### config.mk
export PLATFORM = ihp-sg13g2
export DESIGN_NAME = cdb_arbiter
export DESIGN_NICKNAME = d
export VERILOG_FILES = /design/src/rtl/cdb_arbiter.sv
export SDC_FILE = /design/constraint.sdc
export NUM_CORES = 1
export LEC_CHECK = 0
export BUFFER_PORTS_ARGS = -buffer_cell sg13g2_buf_2
export CORE_MARGIN = 24
export CORE_UTILIZATION = 39
export CTS_CLUSTER_DIAMETER = 120
export DETAILED_ROUTE_END_ITERATION = 8
export PLACE_DENSITY = 0.81
export SLEW_MARGIN = 10
export SYNTH_ARGS = -nofsm -noshare
export SYNTH_HDL_FRONTEND = slang
export SYNTH_SLANG_ARGS = --single-unit
### constraint.sdc
create_clock -name clk -period 1.16 [get_ports clk]
set_clock_uncertainty 0.15 [all_clocks]
set_input_delay 0.116 -clock clk [delete_from_list [all_inputs] [get_ports clk]]
set_output_delay 0.116 -clock clk [all_outputs]
set_load 0.01 [all_outputs]
### src/rtl/cdb_arbiter.sv
// ---------------------------------------------------------------------------
// cdb_arbiter
//
// Purpose:
//   This block sits at the consumer end of the functional-unit result
//   handshake (valid_out / out / yumi_in) for the divide, ALU, multiply and
//   load units. Each cycle it selects one pending result using round-robin
//   order and acknowledges it with a one-cycle yumi. The selected packet is
//   registered and broadcast on the common data bus for exactly one cycle.
//   Because the order is round-robin, a slow unit such as the divider is
//   never starved.
//
// Packet layout (CDB_packet_t, MSB to LSB):
//   { dest_ROB_entry[ROB_W-1:0], result[DATA_W-1:0], branch_result, from_memory }
//
// Ports:
//   clk        in   core clock
//   reset_n    in   asynchronous active-low reset
//   fu_valid   in   [NUM_FU]         per-FU result-pending flag
//   fu_packet  in   [NUM_FU][PKT_W]  per-FU result packet
//   fu_yumi    out  [NUM_FU]         per-FU acknowledge, one-hot or zero
//   flush      in   mispredict flush from the ROB
//   cdb_valid  out  registered broadcast valid
//   cdb_out    out  [PKT_W]          registered broadcast packet
//
// Optional feature:
//   CDB_MEM_PRIORITY_EN - when defined, any valid requester whose packet has
//   from_memory set wins over plain round-robin order. Ties among memory
//   requesters are settled by the same round-robin scan. When undefined,
//   arbitration is pure round-robin and from_memory is ignored.
// ---------------------------------------------------------------------------
module cdb_arbiter #(
  parameter int NUM_FU = 4,
  parameter int ROB_W  = 4,
  parameter int DATA_W = 32,
  localparam int PKT_W = ROB_W + DATA_W + 2,
  localparam int PTR_W = (NUM_FU > 1) ? $clog2(NUM_FU) : 1
) (
  input  logic                           clk,
  input  logic                           reset_n,
  input  logic [NUM_FU-1:0]              fu_valid,
  input  logic [NUM_FU-1:0][PKT_W-1:0]   fu_packet,
  output logic [NUM_FU-1:0]              fu_yumi,
  input  logic                           flush,
  output logic                           cdb_valid,
  output logic [PKT_W-1:0]               cdb_out
);

  typedef struct packed {
    logic [ROB_W-1:0]  dest_ROB_entry;
    logic [DATA_W-1:0] result;
    logic              branch_result;
    logic              from_memory;
  } cdb_packet_t;

  logic              cdb_valid_q, cdb_valid_d;
  cdb_packet_t       cdb_out_q, cdb_out_d;
  logic [PTR_W-1:0]  rr_ptr_q, rr_ptr_d;

  logic              grant_found;
  logic [PTR_W-1:0]  grant_idx;
  logic              grant_fire;
  logic [PTR_W-1:0]  grant_next_ptr;

  // Index of the requester 'offset' positions after 'base', wrapping modulo
  // NUM_FU (which need not be a power of two).
  function automatic logic [PTR_W-1:0] wrap_idx(input logic [PTR_W-1:0] base,
                                                input int offset);
    int sum;
    sum = int'(base) + offset;
    if (sum >= NUM_FU) sum = sum - NUM_FU;
    return PTR_W'(sum);
  endfunction

  // Scan from rr_ptr upward with wrap-around; the first valid requester wins.
  // Packet contents only influence the scan when gated by fu_valid, so the
  // packets of idle requesters cannot leak into the grant.
  always_comb begin
    grant_found = 1'b0;
    grant_idx   = '0;
`ifdef CDB_MEM_PRIORITY_EN
    for (int k = 0; k < NUM_FU; k++) begin
      if (!grant_found && fu_valid[wrap_idx(rr_ptr_q, k)] &&
          fu_packet[wrap_idx(rr_ptr_q, k)][0]) begin
        grant_found = 1'b1;
        grant_idx   = wrap_idx(rr_ptr_q, k);
      end
    end
`endif
    for (int k = 0; k < NUM_FU; k++) begin
      if (!grant_found && fu_valid[wrap_idx(rr_ptr_q, k)]) begin
        grant_found = 1'b1;
        grant_idx   = wrap_idx(rr_ptr_q, k);
      end
    end
  end

  // A flush suppresses the grant for the cycle; requesters keep their results.
  assign grant_fire     = grant_found && !flush;
  assign grant_next_ptr = (grant_idx == PTR_W'(NUM_FU - 1)) ? '0 : grant_idx + 1'b1;

  // yumi is forced low while in reset so no FU drops a result the arbiter
  // could not capture.
  always_comb begin
    fu_yumi = '0;
    if (grant_fire && reset_n) fu_yumi[grant_idx] = 1'b1;
  end

  // cdb_valid is a pure one-cycle pulse per grant; the packet and pointer
  // hold when nothing is granted.
  always_comb begin
    cdb_valid_d = grant_fire;
    cdb_out_d   = cdb_out_q;
    rr_ptr_d    = rr_ptr_q;
    if (grant_fire) begin
      cdb_out_d = cdb_packet_t'(fu_packet[grant_idx]);
      rr_ptr_d  = grant_next_ptr;
    end
  end

  always_ff @(posedge clk or negedge reset_n) begin
    if (!reset_n) begin
      cdb_valid_q <= 1'b0;
      cdb_out_q   <= '0;
      rr_ptr_q    <= '0;
    end else begin
      cdb_valid_q <= cdb_valid_d;
      cdb_out_q   <= cdb_out_d;
      rr_ptr_q    <= rr_ptr_d;
    end
  end

  assign cdb_valid = cdb_valid_q;
  assign cdb_out   = cdb_out_q;

endmodule

==> metrics.md, run 1 <==
| Metric | Value |
|---|---|
| Data arrival time at the worst-slack endpoint | `1.18 ns` |
| Final count of negative-setup-slack endpoints | `43` |
| Die Footprint | `0.0237 mm²` |
| Row count | `27` |
| Total number of H-tree levels | `3` |
| Boundary pin count | `202` |
| Pin count of the biggest net entering global routing | `9` |
| Sum of buffers and inverters on the critical path | `3` |
| Number of clock sinks | `41` |
| Endpoint of the worst hold path | `cdb_out[11]$_DFFE_PN0P_` |
| Clock root buffer master | `sg13g2_buf_4` |
| Gate count after technology mapping | `263` |
| Slew Limit Fails | `0` |
| Pins over their fanout limit | `0` |
| Synthesized area | `0.00439 mm²` |
| Initial core utilization | `40.6%` |
| Gate family responsible for the most delay along the worst path | `simple AND/OR/NAND/NOR gates` |
| Top cells by area in the synthesized netlist | `sg13g2_dfrbpq_1 46%, sg13g2_a22oi_1 19%, sg13g2_a221oi_1 13%` |
| Setup repair after global routing missed its margin | `yes` |
| Core Region | `approximately 0.011 mm²` |
| Result of the run | `finished, violations left` |
| Count of routing violations after the opening detailed-route iteration | `around 800` |
| Count of vias placed by the detailed router | `4,532` |
| Non-filler instance count after layout | `701` |
| Hold Path Class | `in2reg` |
| Cell with the largest stage delay on the worst path | `sg13g2_dfrbpq_2` |
| Dominant cell type by area after synthesis | `sg13g2_dfrbpq_1` |
| Initial DRT Pass Iterations | `5` |
| Hold Vio Cnt, Final | `2` |
| Flops & latches, synth | `41` |
| Share of the core filled with cells in the final layout | `around nine tenths` |
| Total wire length | `26.1 mm` |
| Worst Setup Start Kind | `flop` |
| Total clock buffers created by CTS | `9` |
| Global-route wire length before repair | `34.3 mm` |
| Maximum fanout along the worst path | `7` |
| Nets in the synthesized netlist | `between 400 and 500` |
| Via count of the first global-routing pass | `approximately 4,100` |
| CTS tree | `built` |
| Fraction of layout instances using a drive strength above 1 | `39.9%` |
| I/O Buffers | `201` |
| Clock transition at the register clock pins on the worst setup and hold paths after CTS | `approximately 0.040 ns` |
| Number of DRC violations after detailed routing | `0` |
| Commonest cells after routing, fill and taps aside | `219 x sg13g2_buf_2, 135 x sg13g2_dlygate4sd3_1, 77 x sg13g2_a22oi_1, 56 x sg13g2_buf_1, 50 x sg13g2_inv_1` |
| Die span in y | `roughly 150 µm` |
| Worst reg2reg path endpoint | `cdb_out[25]$_DFFE_PN0P_` |
| Mean Syn Cell Area | `between 15 and 20 µm²` |
| Worst hold margin | `-0.00595 ns` |
| Vias per inst | `6.47` |
| P_leak | `0.205 µW` |
| Total gr overflow | `0` |
| # nets final | `855` |
| GPL Wtd Cong | `0.621` |
| Chip width | `about 150 µm` |
| Min-delay src | `fu_packet[49]` |
| Post-DRT Antenna Nets | `0` |
| Final setup margin | `-0.288 ns` |
| Pwr per Cell Area | `515 mW/mm²` |
| Tightest Pin Transition | `0.236 ns` |
| Max-capacitance violation count | `0` |
| Proportion of synthesized chip area in sequential cells | `roughly 46%` |
| Type of element capturing the critical path | `primary output` |
| Violations in the final reports | `negative hold slack, negative setup slack` |
| Reg-to-Reg Start | `rr_ptr_q[1]$_DFFE_PN0P_` |
| Shortest clock period the worst path allows after layout | `1.45 ns` |
| Post-detailed-route wirelength per cell | `about 37 µm` |
| Setup slack on the worst flop-to-flop path | `-0.29 ns` |
| Worst slew slack as a fraction of its limit | `just over 90%` |
| Cells after DPL | `between 500 and 600` |
| Max frequency | `0.691 GHz` |
| Number of buffers on the longest clock path | `2` |
| Insertion delay to the later sink of the worst-skew pair | `0.22 ns` |
| Top-area cell type share of the netlist area | `45.8%` |
| Synth warn | `1` |
| Critical Path Max Stage Delay | `approximately 0.24 ns` |
| Area delta synth->final | `125%` |
| Well Taps | `0` |
| Maximum VDD drop | `between 10 and 15 mV` |
| Netlist cell types | `22` |
| Cells along the critical path | `nor2b_2 -> nand3_1 -> nand3_1 -> buf_2 -> buf_4 -> nor2b_1 -> buf_2` |
| Count of cells along the worst hold path | `3` |
| HPWL reported at the end of detailed placement | `15.0 mm` |
| Count of inserted antenna diode cells | `0` |
| Most common library cell in the layout ignoring fill and taps | `sg13g2_buf_2` |
| Worst Reg-to-Reg Cells | `9` |
| Endpoint required time on the critical path | `0.89 ns` |
| Worst Path Class, Setup | `reg2out` |
| Initial antenna violation count | `0` |
| Post-route fraction of the period consumed by the critical path | `125%` |
| Aggregate global-route resource usage | `13.6%` |
[Yosys cell counts (all sizes together)]
cell and n:
dfrbpq 41, nand2b 3, or2 1, nand3 2, buf 28, o21ai 7, a21o 2, nand2 5
nor2 4, inv 43, a21oi 4, a221oi 40, a22oi 77, nor2b 6
[metrics by stage]
step	setup TNS [ns]	hold slack [ns]	worst slack (ns)	cell area, µm²	total power [µW]
after floorplan	-0.105	0.0630	-0.0133	4410	2960
after global placement	-2.61	0.134	-0.0856	6770	3630
after detailed placement	-5.81	0.139	-0.316	6770	3690
after CTS	-6.16	-0.0422	-0.223	9160	4730
after global routing	-11.65	-0.0149	-0.396	9870	5280
final	-9.06	-0.00595	-0.288	9870	5080
[per-layer routing]
layer   routed length [µm]  part of all wire (%)  track usage [%]
Metal2               12400                    47             35.7
Metal3                9760                    37             17.9
Metal4                3860                    15             3.35
Metal5                  62                  0.24                0
[worst min-delay path: cells and delay by family]
family | cells | cell delay, ns
buffers and inverters | 1 | 0.06
AOI/OAI and AO/OA | 2 | 0.13
[worst max-delay path by stage]
stage	endpoint	depth (start not counted)	from	slack, ns
CTS	fu_yumi[1]	7	rr_ptr_q[1]$_DFFE_PN0P_	-0.22
detailed placement	cdb_out[17]$_DFFE_PN0P_	9	rr_ptr_q[1]$_DFFE_PN0P_	-0.32
global placement	cdb_out[7]$_DFFE_PN0P_	8	rr_ptr_q[1]$_DFFE_PN0P_	-0.09
floorplan	cdb_out[5]$_DFFE_PN0P_	9	rr_ptr_q[1]$_DFFE_PN0P_	-0.01
finish	fu_yumi[0]	7	rr_ptr_q[1]$_DFFE_PN0P_	-0.29
global route	rr_ptr_q[0]$_DFFE_PN0P_	11	rr_ptr_q[1]$_DFFE_PN0P_	-0.40
[power breakdown]
group	switching, µW	total [µW]	internal [µW]
clock network	369	673	304
registers	122	2350	2230
logic	865	2060	1190
total	1360	5080	3720
[sequential cells by signal, summed over array words and instances, names as in the netlist]
name / count
cdb_valid: 1
cdb_out: 38
rr_ptr_q: 2
[final cells by class]
| type | count | area (µm²) |
|---|---|---|
| inverter | 43 | 234 |
| fill | 259 | 958 |
| clock inverter | 7 | 38.1 |
| clock buffer | 9 | 131 |
| timing repair buffer | 450 | 5700 |
| multi-input combinational | 151 | 1760 |
| sequential | 41 | 2010 |
[repair_timing]
| action | CTS | global route |
|---|---|---|
| endpoints found under the setup margin | 42 | 43 |
| setup buffers | 29 | 18 |
| hold endpoints to repair | 41 | 23 |
| gates resized for setup | 26 | 27 |
| cloned | 0 | 0 |
| pin swaps | 23 | 42 |
| hold buffers | 112 | 23 |
[logic make-up (layout without fill, tap and decap cells)]
| logic type | count (synthesis) | in the layout | share of synthesized area [%] |
|---|---|---|---|
| AOI/OAI and AO/OA | 130 | 130 | 35.2 |
| DFF | 41 | 41 | 45.8 |
| buffers and inverters | 71 | 509 | 14.7 |
| and+or+nand+nor | 21 | 21 | 4.30 |
(Power assumes the default switching activity.)
==> inputs of run 2 (changes only) <==
--- a/config.mk
+++ b/config.mk
@@ -5,9 +5,10 @@
 export SDC_FILE = /design/constraint.sdc
 export NUM_CORES = 1
 export LEC_CHECK = 0
+export ABC_AREA = 1
 export BUFFER_PORTS_ARGS = -buffer_cell sg13g2_buf_2
 export CORE_MARGIN = 24
-export CORE_UTILIZATION = 39
+export CORE_UTILIZATION = 44
 export CTS_CLUSTER_DIAMETER = 120
 export DETAILED_ROUTE_END_ITERATION = 8
 export PLACE_DENSITY = 0.81
==> run 2 against run 1 <==
Compared with the run above: the flow finishes with violations (negative setup slack); fmax decreased by 21%; via count decreased by 5.2%; worst setup slack worse by 0.38 ns; count of clock-buffer cells in the layout did not move; register-to-register slack worse by 0.36 ns; hold slack improved by 0.019 ns.
==> metrics.md, run 2 <==
| Metric | Value |
|---|---|
| Final setup margin | `-0.667 ns` |
| Aggregate global-route resource usage | `about a tenth` |
| Flops & latches, synth | `roughly 40` |
| Global-route wire length before repair | `31.6 mm` |
| Synthesized area | `between 0.006 and 0.007 mm²` |
| Tightest Pin Transition | `0.183 ns` |
| Well Taps | `0` |
| Clock root buffer master | `sg13g2_buf_4` |
| Violations in the final reports | `negative setup slack` |
| Proportion of synthesized chip area in sequential cells | `32.1%` |
| Hold Vio Cnt, Final | `0` |
| Endpoint of the worst hold path | `cdb_out[17]$_DFFE_PN0P_` |
| GPL Wtd Cong | `0.645` |
| Boundary pin count | `202` |
| Synth warn | `1` |
| Share of the core filled with cells in the final layout | `between 70 and 80%` |
| HPWL reported at the end of detailed placement | `around 18 mm` |
| I/O Buffers | `around 200` |
| Initial DRT Pass Iterations | `4` |
| Total gr overflow | `0` |
| Post-detailed-route wirelength per cell | `27.8 µm` |
| Maximum fanout along the worst path | `8` |
| Post-place instance area | `0.00872 mm²` |
| Non-filler instance count after layout | `slightly below 800` |
| Die span in y | `167 µm` |
| Critical Path Max Stage Delay | `0.26 ns` |
| Pins over their fanout limit | `0` |
| Number of buffers on the longest clock path | `2` |
| Setup repair after global routing missed its margin | `yes` |
| Worst Setup Start Kind | `flop` |
| Top cells by area in the synthesized netlist | `sg13g2_dfrbpq_1 32%, sg13g2_nand3_1 17%, sg13g2_nor2b_1 7.8%` |
| Top-area cell type share of the netlist area | `around a third` |
| Most common library cell in the layout ignoring fill and taps | `sg13g2_buf_2` |
| Reg-to-Reg Start | `rr_ptr_q[0]$_DFFE_PN0P_` |
| Slew Limit Fails | `0` |
| Data arrival time at the worst-slack endpoint | `1.56 ns` |
| Top cells by instance count after synthesis | `118 x sg13g2_nand3_1, 54 x sg13g2_nor2b_1, 46 x sg13g2_nor2_1` |
| Area of combinational cells with multiple inputs | `roughly 0.0040 mm²` |
| Count of vias placed by the detailed router | `4,298` |
| Commonest cells after routing, fill and taps aside | `225 x sg13g2_buf_2, 118 x sg13g2_nand3_1, 62 x sg13g2_nor2b_2, 54 x sg13g2_nand2_2, 50 x sg13g2_buf_1` |
| Pin count of the biggest net entering global routing | `9` |
| Initial core utilization | `46.4%` |
| Number of DRC violations after detailed routing | `0` |
| Initial antenna violation count | `0` |
| Min-delay src | `fu_packet[55]` |
| Cell occurring most often along the worst timing path | `sg13g2_nand2_2` |
| Type of element capturing the critical path | `primary output` |
| Seq. cell area | `about 0.0020 mm²` |
| Worst slew slack as a fraction of its limit | `92.7%` |
| Final standard cell area without fillers | `0.0100 mm²` |
| Total wire length | `22.0 mm` |
| Row count | `30` |
| Dominant cell type by area after synthesis | `sg13g2_dfrbpq_1` |
| Gate count after technology mapping | `475` |
| Cells along the critical path | `buf_1 -> nand2_1 -> nand2_2 -> nand2_2 -> nor2_2 -> nand2_2 -> nand3_1 -> nand2_2 -> buf_8 -> buf_8 -> nor4_2 -> buf_2` |
| Endpoint required time on the critical path | `about 0.89 ns` |
| CTS tree | `built` |
| Count of routing violations after the opening detailed-route iteration | `roughly 250` |
| Via count of the first global-routing pass | `4,381` |
| Cell with the largest stage delay on the worst path | `sg13g2_dfrbpq_2` |
| Insertion delay to the later sink of the worst-skew pair | `between 0.2 and 0.25 ns` |
| Worst Path Class, Setup | `reg2out` |
| Final count of negative-setup-slack endpoints | `45` |
| # nets final | `about 940` |
| Worst Reg-to-Reg Cells | `16` |
| Shortest clock period the worst path allows after layout | `1.83 ns` |
| Hold Path Class | `in2reg` |
| Number of flip-flops under the largest register name | `38` |
| Sum Neg Setup Slack | `-26.40 ns` |
| Filler Cell Count | `613` |
| Count of cells along the worst hold path | `4` |
| Chip width | `roughly 170 µm` |
| Die Footprint | `0.0280 mm²` |
| Core Region | `0.0135 mm²` |
| Cells after DPL | `740` |
| Post-DRT Antenna Nets | `0` |
| Result of the run | `finished, violations left` |
| Total number of H-tree levels | `3` |
| Area delta synth->final | `60.2%` |
| Fraction of layout instances using a drive strength above 1 | `59.4%` |
| Setup slack on the worst flop-to-flop path | `-0.65 ns` |
| Max frequency | `0.547 GHz` |
| Post-route fraction of the period consumed by the critical path | `157%` |
| Number of clock sinks | `41` |
| Mean Syn Cell Area | `between 10 and 15 µm²` |
| Count of inserted antenna diode cells | `0` |
| Worst reg2reg path endpoint | `cdb_out[21]$_DFFE_PN0P_` |
| Total clock buffers created by CTS | `9` |
| Vias per inst | `5.44` |
| Nets in the synthesized netlist | `634` |
| Most frequent cell after synthesis | `sg13g2_nand3_1` |
| Clock transition at the register clock pins on the worst setup and hold paths after CTS | `roughly 0.05 ns` |
| Main synth FF type | `sg13g2_dfrbpq_1` |
| Netlist cell types | `23` |
| Max-capacitance violation count | `0` |
run 2: worst max-delay path, delay by kind of cell (launching register included):
kind	cells	cell delay, ns
buffers and inverters	4	0.42
flip-flops	1	0.26
AND/OR/NAND/NOR	8	0.65
run 2: layout make-up:
cell class,instances,share of cell area (%)
multi-input combinational,389,39.8
clock inverter,7,0.380
sequential,41,20.0
clock buffer,9,1.30
inverter,10,0.741
timing repair buffer,334,37.8
run 2: cells by family after synthesis:
group / synth area share [%]
simple gates: 53.2
flops: 32.1
xor+xnor: 0.463
compound gates: 4.87
buf+inv: 9.44
run 2: routing by layer:
layer / vias up / global-route usage, % / wire [µm]
Metal1: 2212 / - / -
Metal5: - / 0 / 0
Metal2: 1946 / 24.3 / 10800
Metal3: 140 / 16.8 / 10200
Metal4: 0 / 0 / 938
run 2: timing repair:
item,4_1_cts,5_1_grt
resized for setup,92,57
hold buffers,3,2
hold endpoints to repair,5,2
setup buffers,24,12
pin swaps,26,17
endpoints found under the setup margin,45,45
run 2: how the worst max path moves through the flow:
| stage | start | to | slack, ns | depth (start not counted) |
|---|---|---|---|---|
| after floorplan | rr_ptr_q[0]$_DFFE_PN0P_ | cdb_out[28]$_DFFE_PN0P_ | -0.31 | 13 |
| after global placement | rr_ptr_q[0]$_DFFE_PN0P_ | cdb_out[1]$_DFFE_PN0P_ | -0.51 | 15 |
| after detailed placement | rr_ptr_q[0]$_DFFE_PN0P_ | cdb_out[1]$_DFFE_PN0P_ | -0.54 | 16 |
| after CTS | rr_ptr_q[0]$_DFFE_PN0P_ | fu_yumi[2] | -0.60 | 10 |
| after global routing | rr_ptr_q[0]$_DFFE_PN0P_ | fu_yumi[1] | -0.78 | 12 |
| final | rr_ptr_q[0]$_DFFE_PN0P_ | fu_yumi[1] | -0.67 | 12 |
run 2: per-stage QoR:
step	hold slack, ns	setup WS [ns]
floorplan	0.0630	-0.313
global placement	0.167	-0.514
detailed placement	0.171	-0.537
CTS	0.000974	-0.603
global route	0.000147	-0.780
finish	0.0132	-0.667
Power of run 2 is not shown: default switching activity piles up to over one toggle a cycle in this logic, so the estimate is an artifact.
==> inputs of run 3 (changes only) <==
--- a/config.mk
+++ b/config.mk
@@ -12,6 +12,7 @@
 export CTS_CLUSTER_DIAMETER = 120
 export DETAILED_ROUTE_END_ITERATION = 8
 export PLACE_DENSITY = 0.81
+export REMOVE_ABC_BUFFERS = 1
 export SLEW_MARGIN = 10
 export SYNTH_ARGS = -nofsm -noshare
 export SYNTH_HDL_FRONTEND = slang
==> run 3 against run 2 <==
Compared with the run above: the flow still finishes with violations (negative setup slack); worst setup slack better by 0.047 ns; sequential cell count stayed put; routed wire length fell by 6.8%; hold slack about the same; sequential share of layout area up 1.6 points; count of clock-buffer cells in the layout unchanged; global-route usage is 0.57 points lower; register-to-register slack better by 0.03 ns; first-iteration DRC count decreased by 19%; die area stayed put; core utilization fell by 5.3 points; non-clock buffer count down 7; critical path type is now reg2reg.
==> metrics.md, run 3 (synthesized netlist as in run 2, its figures left out) <==
| Metric | Value |
|---|---|
| Pin count of the biggest net entering global routing | `9` |
| Fraction of layout instances using a drive strength above 1 | `49.4%` |
| Cell occurring most often along the worst timing path | `sg13g2_nor2_2` |
| Violations in the final reports | `negative setup slack` |
| Clock transition at the register clock pins on the worst setup and hold paths after CTS | `0.05 ns` |
| Insertion delay to the later sink of the worst-skew pair | `0.23 ns` |
| Type of element capturing the critical path | `flop` |
| Cells along the critical path | `buf_8 -> xor2_1 -> nor2_2 -> nor2_2 -> nand2_2 -> nand3_1 -> nand2_2 -> buf_2 -> nor2_2 -> buf_4 -> buf_2 -> nand2_1 -> nand3_1 -> nor2b_2 -> nor2_2` |
| Post-detailed-route wirelength per cell | `26.2 µm` |
| Chip width | `167 µm` |
| Die span in y | `167 µm` |
| Post-route fraction of the period consumed by the critical path | `153%` |
| Post-DRT Antenna Nets | `0` |
| Total gr overflow | `0` |
| Share of the core filled with cells in the final layout | `69.0%` |
| I/O Buffers | `around 200` |
| Total number of H-tree levels | `3` |
| GPL Wtd Cong | `0.596` |
| Hold Vio Cnt, Final | `0` |
| Critical Path Max Stage Delay | `0.25 ns` |
| Worst slew slack as a fraction of its limit | `90.1%` |
| Max-capacitance violation count | `0` |
| Number of DRC violations after detailed routing | `0` |
| Initial core utilization | `46.4%` |
| Count of vias placed by the detailed router | `between 4,000 and 5,000` |
| Global-route wire length before repair | `30.2 mm` |
| CTS tree | `built` |
| Worst Path Class, Setup | `reg2reg` |
| Routed Metal4 length | `824 µm` |
| Shortest clock period the worst path allows after layout | `1.78 ns` |
| Endpoint required time on the critical path | `1.12 ns` |
| Vias per inst | `5.30` |
| Area of combinational cells with multiple inputs | `roughly 0.0037 mm²` |
| Initial DRT Pass Iterations | `4` |
| Result of the run | `finished, violations left` |
| HPWL reported at the end of detailed placement | `~17 mm` |
| Setup slack on the worst flop-to-flop path | `-0.62 ns` |
| Boundary pin count | `202` |
| Pins over their fanout limit | `0` |
| Routed wl Metal3 | `between 8 and 9 mm` |
| Worst Setup Start Kind | `flop` |
| Area delta synth->final | `48.7%` |
| Total clock buffers created by CTS | `9` |
| Hold Path Class | `in2reg` |
| Clock root buffer master | `sg13g2_buf_4` |
| Max frequency | `0.562 GHz` |
| Setup repair after global routing missed its margin | `yes` |
| Total wire length | `20.5 mm` |
| Final count of negative-setup-slack endpoints | `45` |
| Number of buffers on the longest clock path | `2` |
| Data arrival time at the worst-slack endpoint | `1.74 ns` |
| Initial antenna violation count | `0` |
| Most common library cell in the layout ignoring fill and taps | `sg13g2_buf_2` |
| Post-place instance area | `0.00854 mm²` |
| Maximum fanout along the worst path | `6` |
| Via count of the first global-routing pass | `4,213` |
| Seq. cell area | `approximately 0.0020 mm²` |
| Metal2 routed wirelength after detailed routing | `around 11 mm` |
| Count of inserted antenna diode cells | `0` |
| # nets final | `937` |
| Gate family responsible for the most delay along the worst path | `simple AND/OR/NAND/NOR gates` |
| Sum of buffers and inverters on the critical path | `4` |
| Final setup margin | `-0.620 ns` |
| Number of clock sinks | `41` |
| Core Region | `0.0135 mm²` |
| Final standard cell area without fillers | `a little over 0.009 mm²` |
| Well Taps | `0` |
| Die Footprint | `roughly 0.028 mm²` |
| Count of routing violations after the opening detailed-route iteration | `203` |
| Number of flip-flops under the largest register name | `38` |
| Commonest cells after routing, fill and taps aside | `230 x sg13g2_buf_2, 118 x sg13g2_nand3_1, 53 x sg13g2_buf_1, 52 x sg13g2_nor2b_1, 41 x sg13g2_nor2_1` |
| Slew Limit Fails | `0` |
| Row count | `30` |
| Tightest Pin Transition | `about 0.25 ns` |
| Filler Cell Count | `just over 700` |
| Cell with the largest stage delay on the worst path | `sg13g2_dfrbpq_2` |
| Aggregate global-route resource usage | `9.49%` |
## run 3: changes by cell type in the layout (fill, tap and decap cells not counted), moves of 15 or more
cell,change
sg13g2_nand2_1,+19
sg13g2_nor2b_2,-35
sg13g2_nand2_2,-19
sg13g2_nor2b_1,+35
sg13g2_buf_8,-15
## run 3: area by class of cell
class,count,share of cell area [%]
clock buffer,9,1.40
clock inverter,7,0.409
inverter,10,0.701
multi-input combinational,389,40.2
sequential,41,21.6
timing repair buffer,327,35.7
## run 3: worst paths after layout
| check | from | end | cells after the start |
|---|---|---|---|
| min in group asynchronous | reset_n | cdb_out[27]$_DFFE_PN0P_ | 2 |
| worst max-delay path | rr_ptr_q[0]$_DFFE_PN0P_ | cdb_out[9]$_DFFE_PN0P_ | 15 |
| worst max register to register | rr_ptr_q[0]$_DFFE_PN0P_ | cdb_out[9]$_DFFE_PN0P_ | 15 |
| max in group asynchronous | reset_n | cdb_out[28]$_DFFE_PN0P_ | 2 |
| worst min register to register | cdb_out[6]$_DFFE_PN0P_ | cdb_out[6]$_DFFE_PN0P_ | 2 |
| worst min-delay path | fu_packet[49] | cdb_out[11]$_DFFE_PN0P_ | 5 |
## run 3: layer usage
layer   share of wire (%)  vias to the layer above  track usage [%]
Metal1                  -                     2192                -
Metal2                 55                     1843             25.3
Metal3                 41                      115             14.0
Metal4                4.0                        3                0
Metal5               0.27                        -                0
## run 3: tightest hold or removal path, cell delays in order
cell and delay (ns):
sg13g2_buf_2 0.05, sg13g2_nand2_1 0.05, sg13g2_nand3_1 0.04, sg13g2_nor2b_1 0.03, sg13g2_nor2b_1 0.04
## run 3: metrics by stage
| stage | hold WS [ns] | instances | TNS [ns] | setup WS [ns] |
|---|---|---|---|---|
| 3_3_place_gp | 0.163 | 740 | -22.32 | -0.537 |
| 5_1_grt | -0.00300 | 783 | -29.85 | -0.733 |
| 2_1_floorplan | 0.0630 | 440 | -62.55 | -1.57 |
| 4_1_cts | 0.000813 | 778 | -22.83 | -0.591 |
| 3_5_place_dp | 0.166 | 740 | -25.49 | -0.627 |
| 6_report | 0.0132 | 783 | -24.62 | -0.620 |
## run 3: timing repair
| item | 4_1_cts | 5_1_grt |
|---|---|---|
| pin swaps | 13 | 6 |
| hold buffers | 6 | 4 |
| gates resized for setup | 46 | 18 |
| endpoints found under the hold margin | 5 | 4 |
| setup buffers | 17 | 2 |
| endpoints found under the setup margin | 45 | 45 |
Power of run 3 is left out for the same reason.
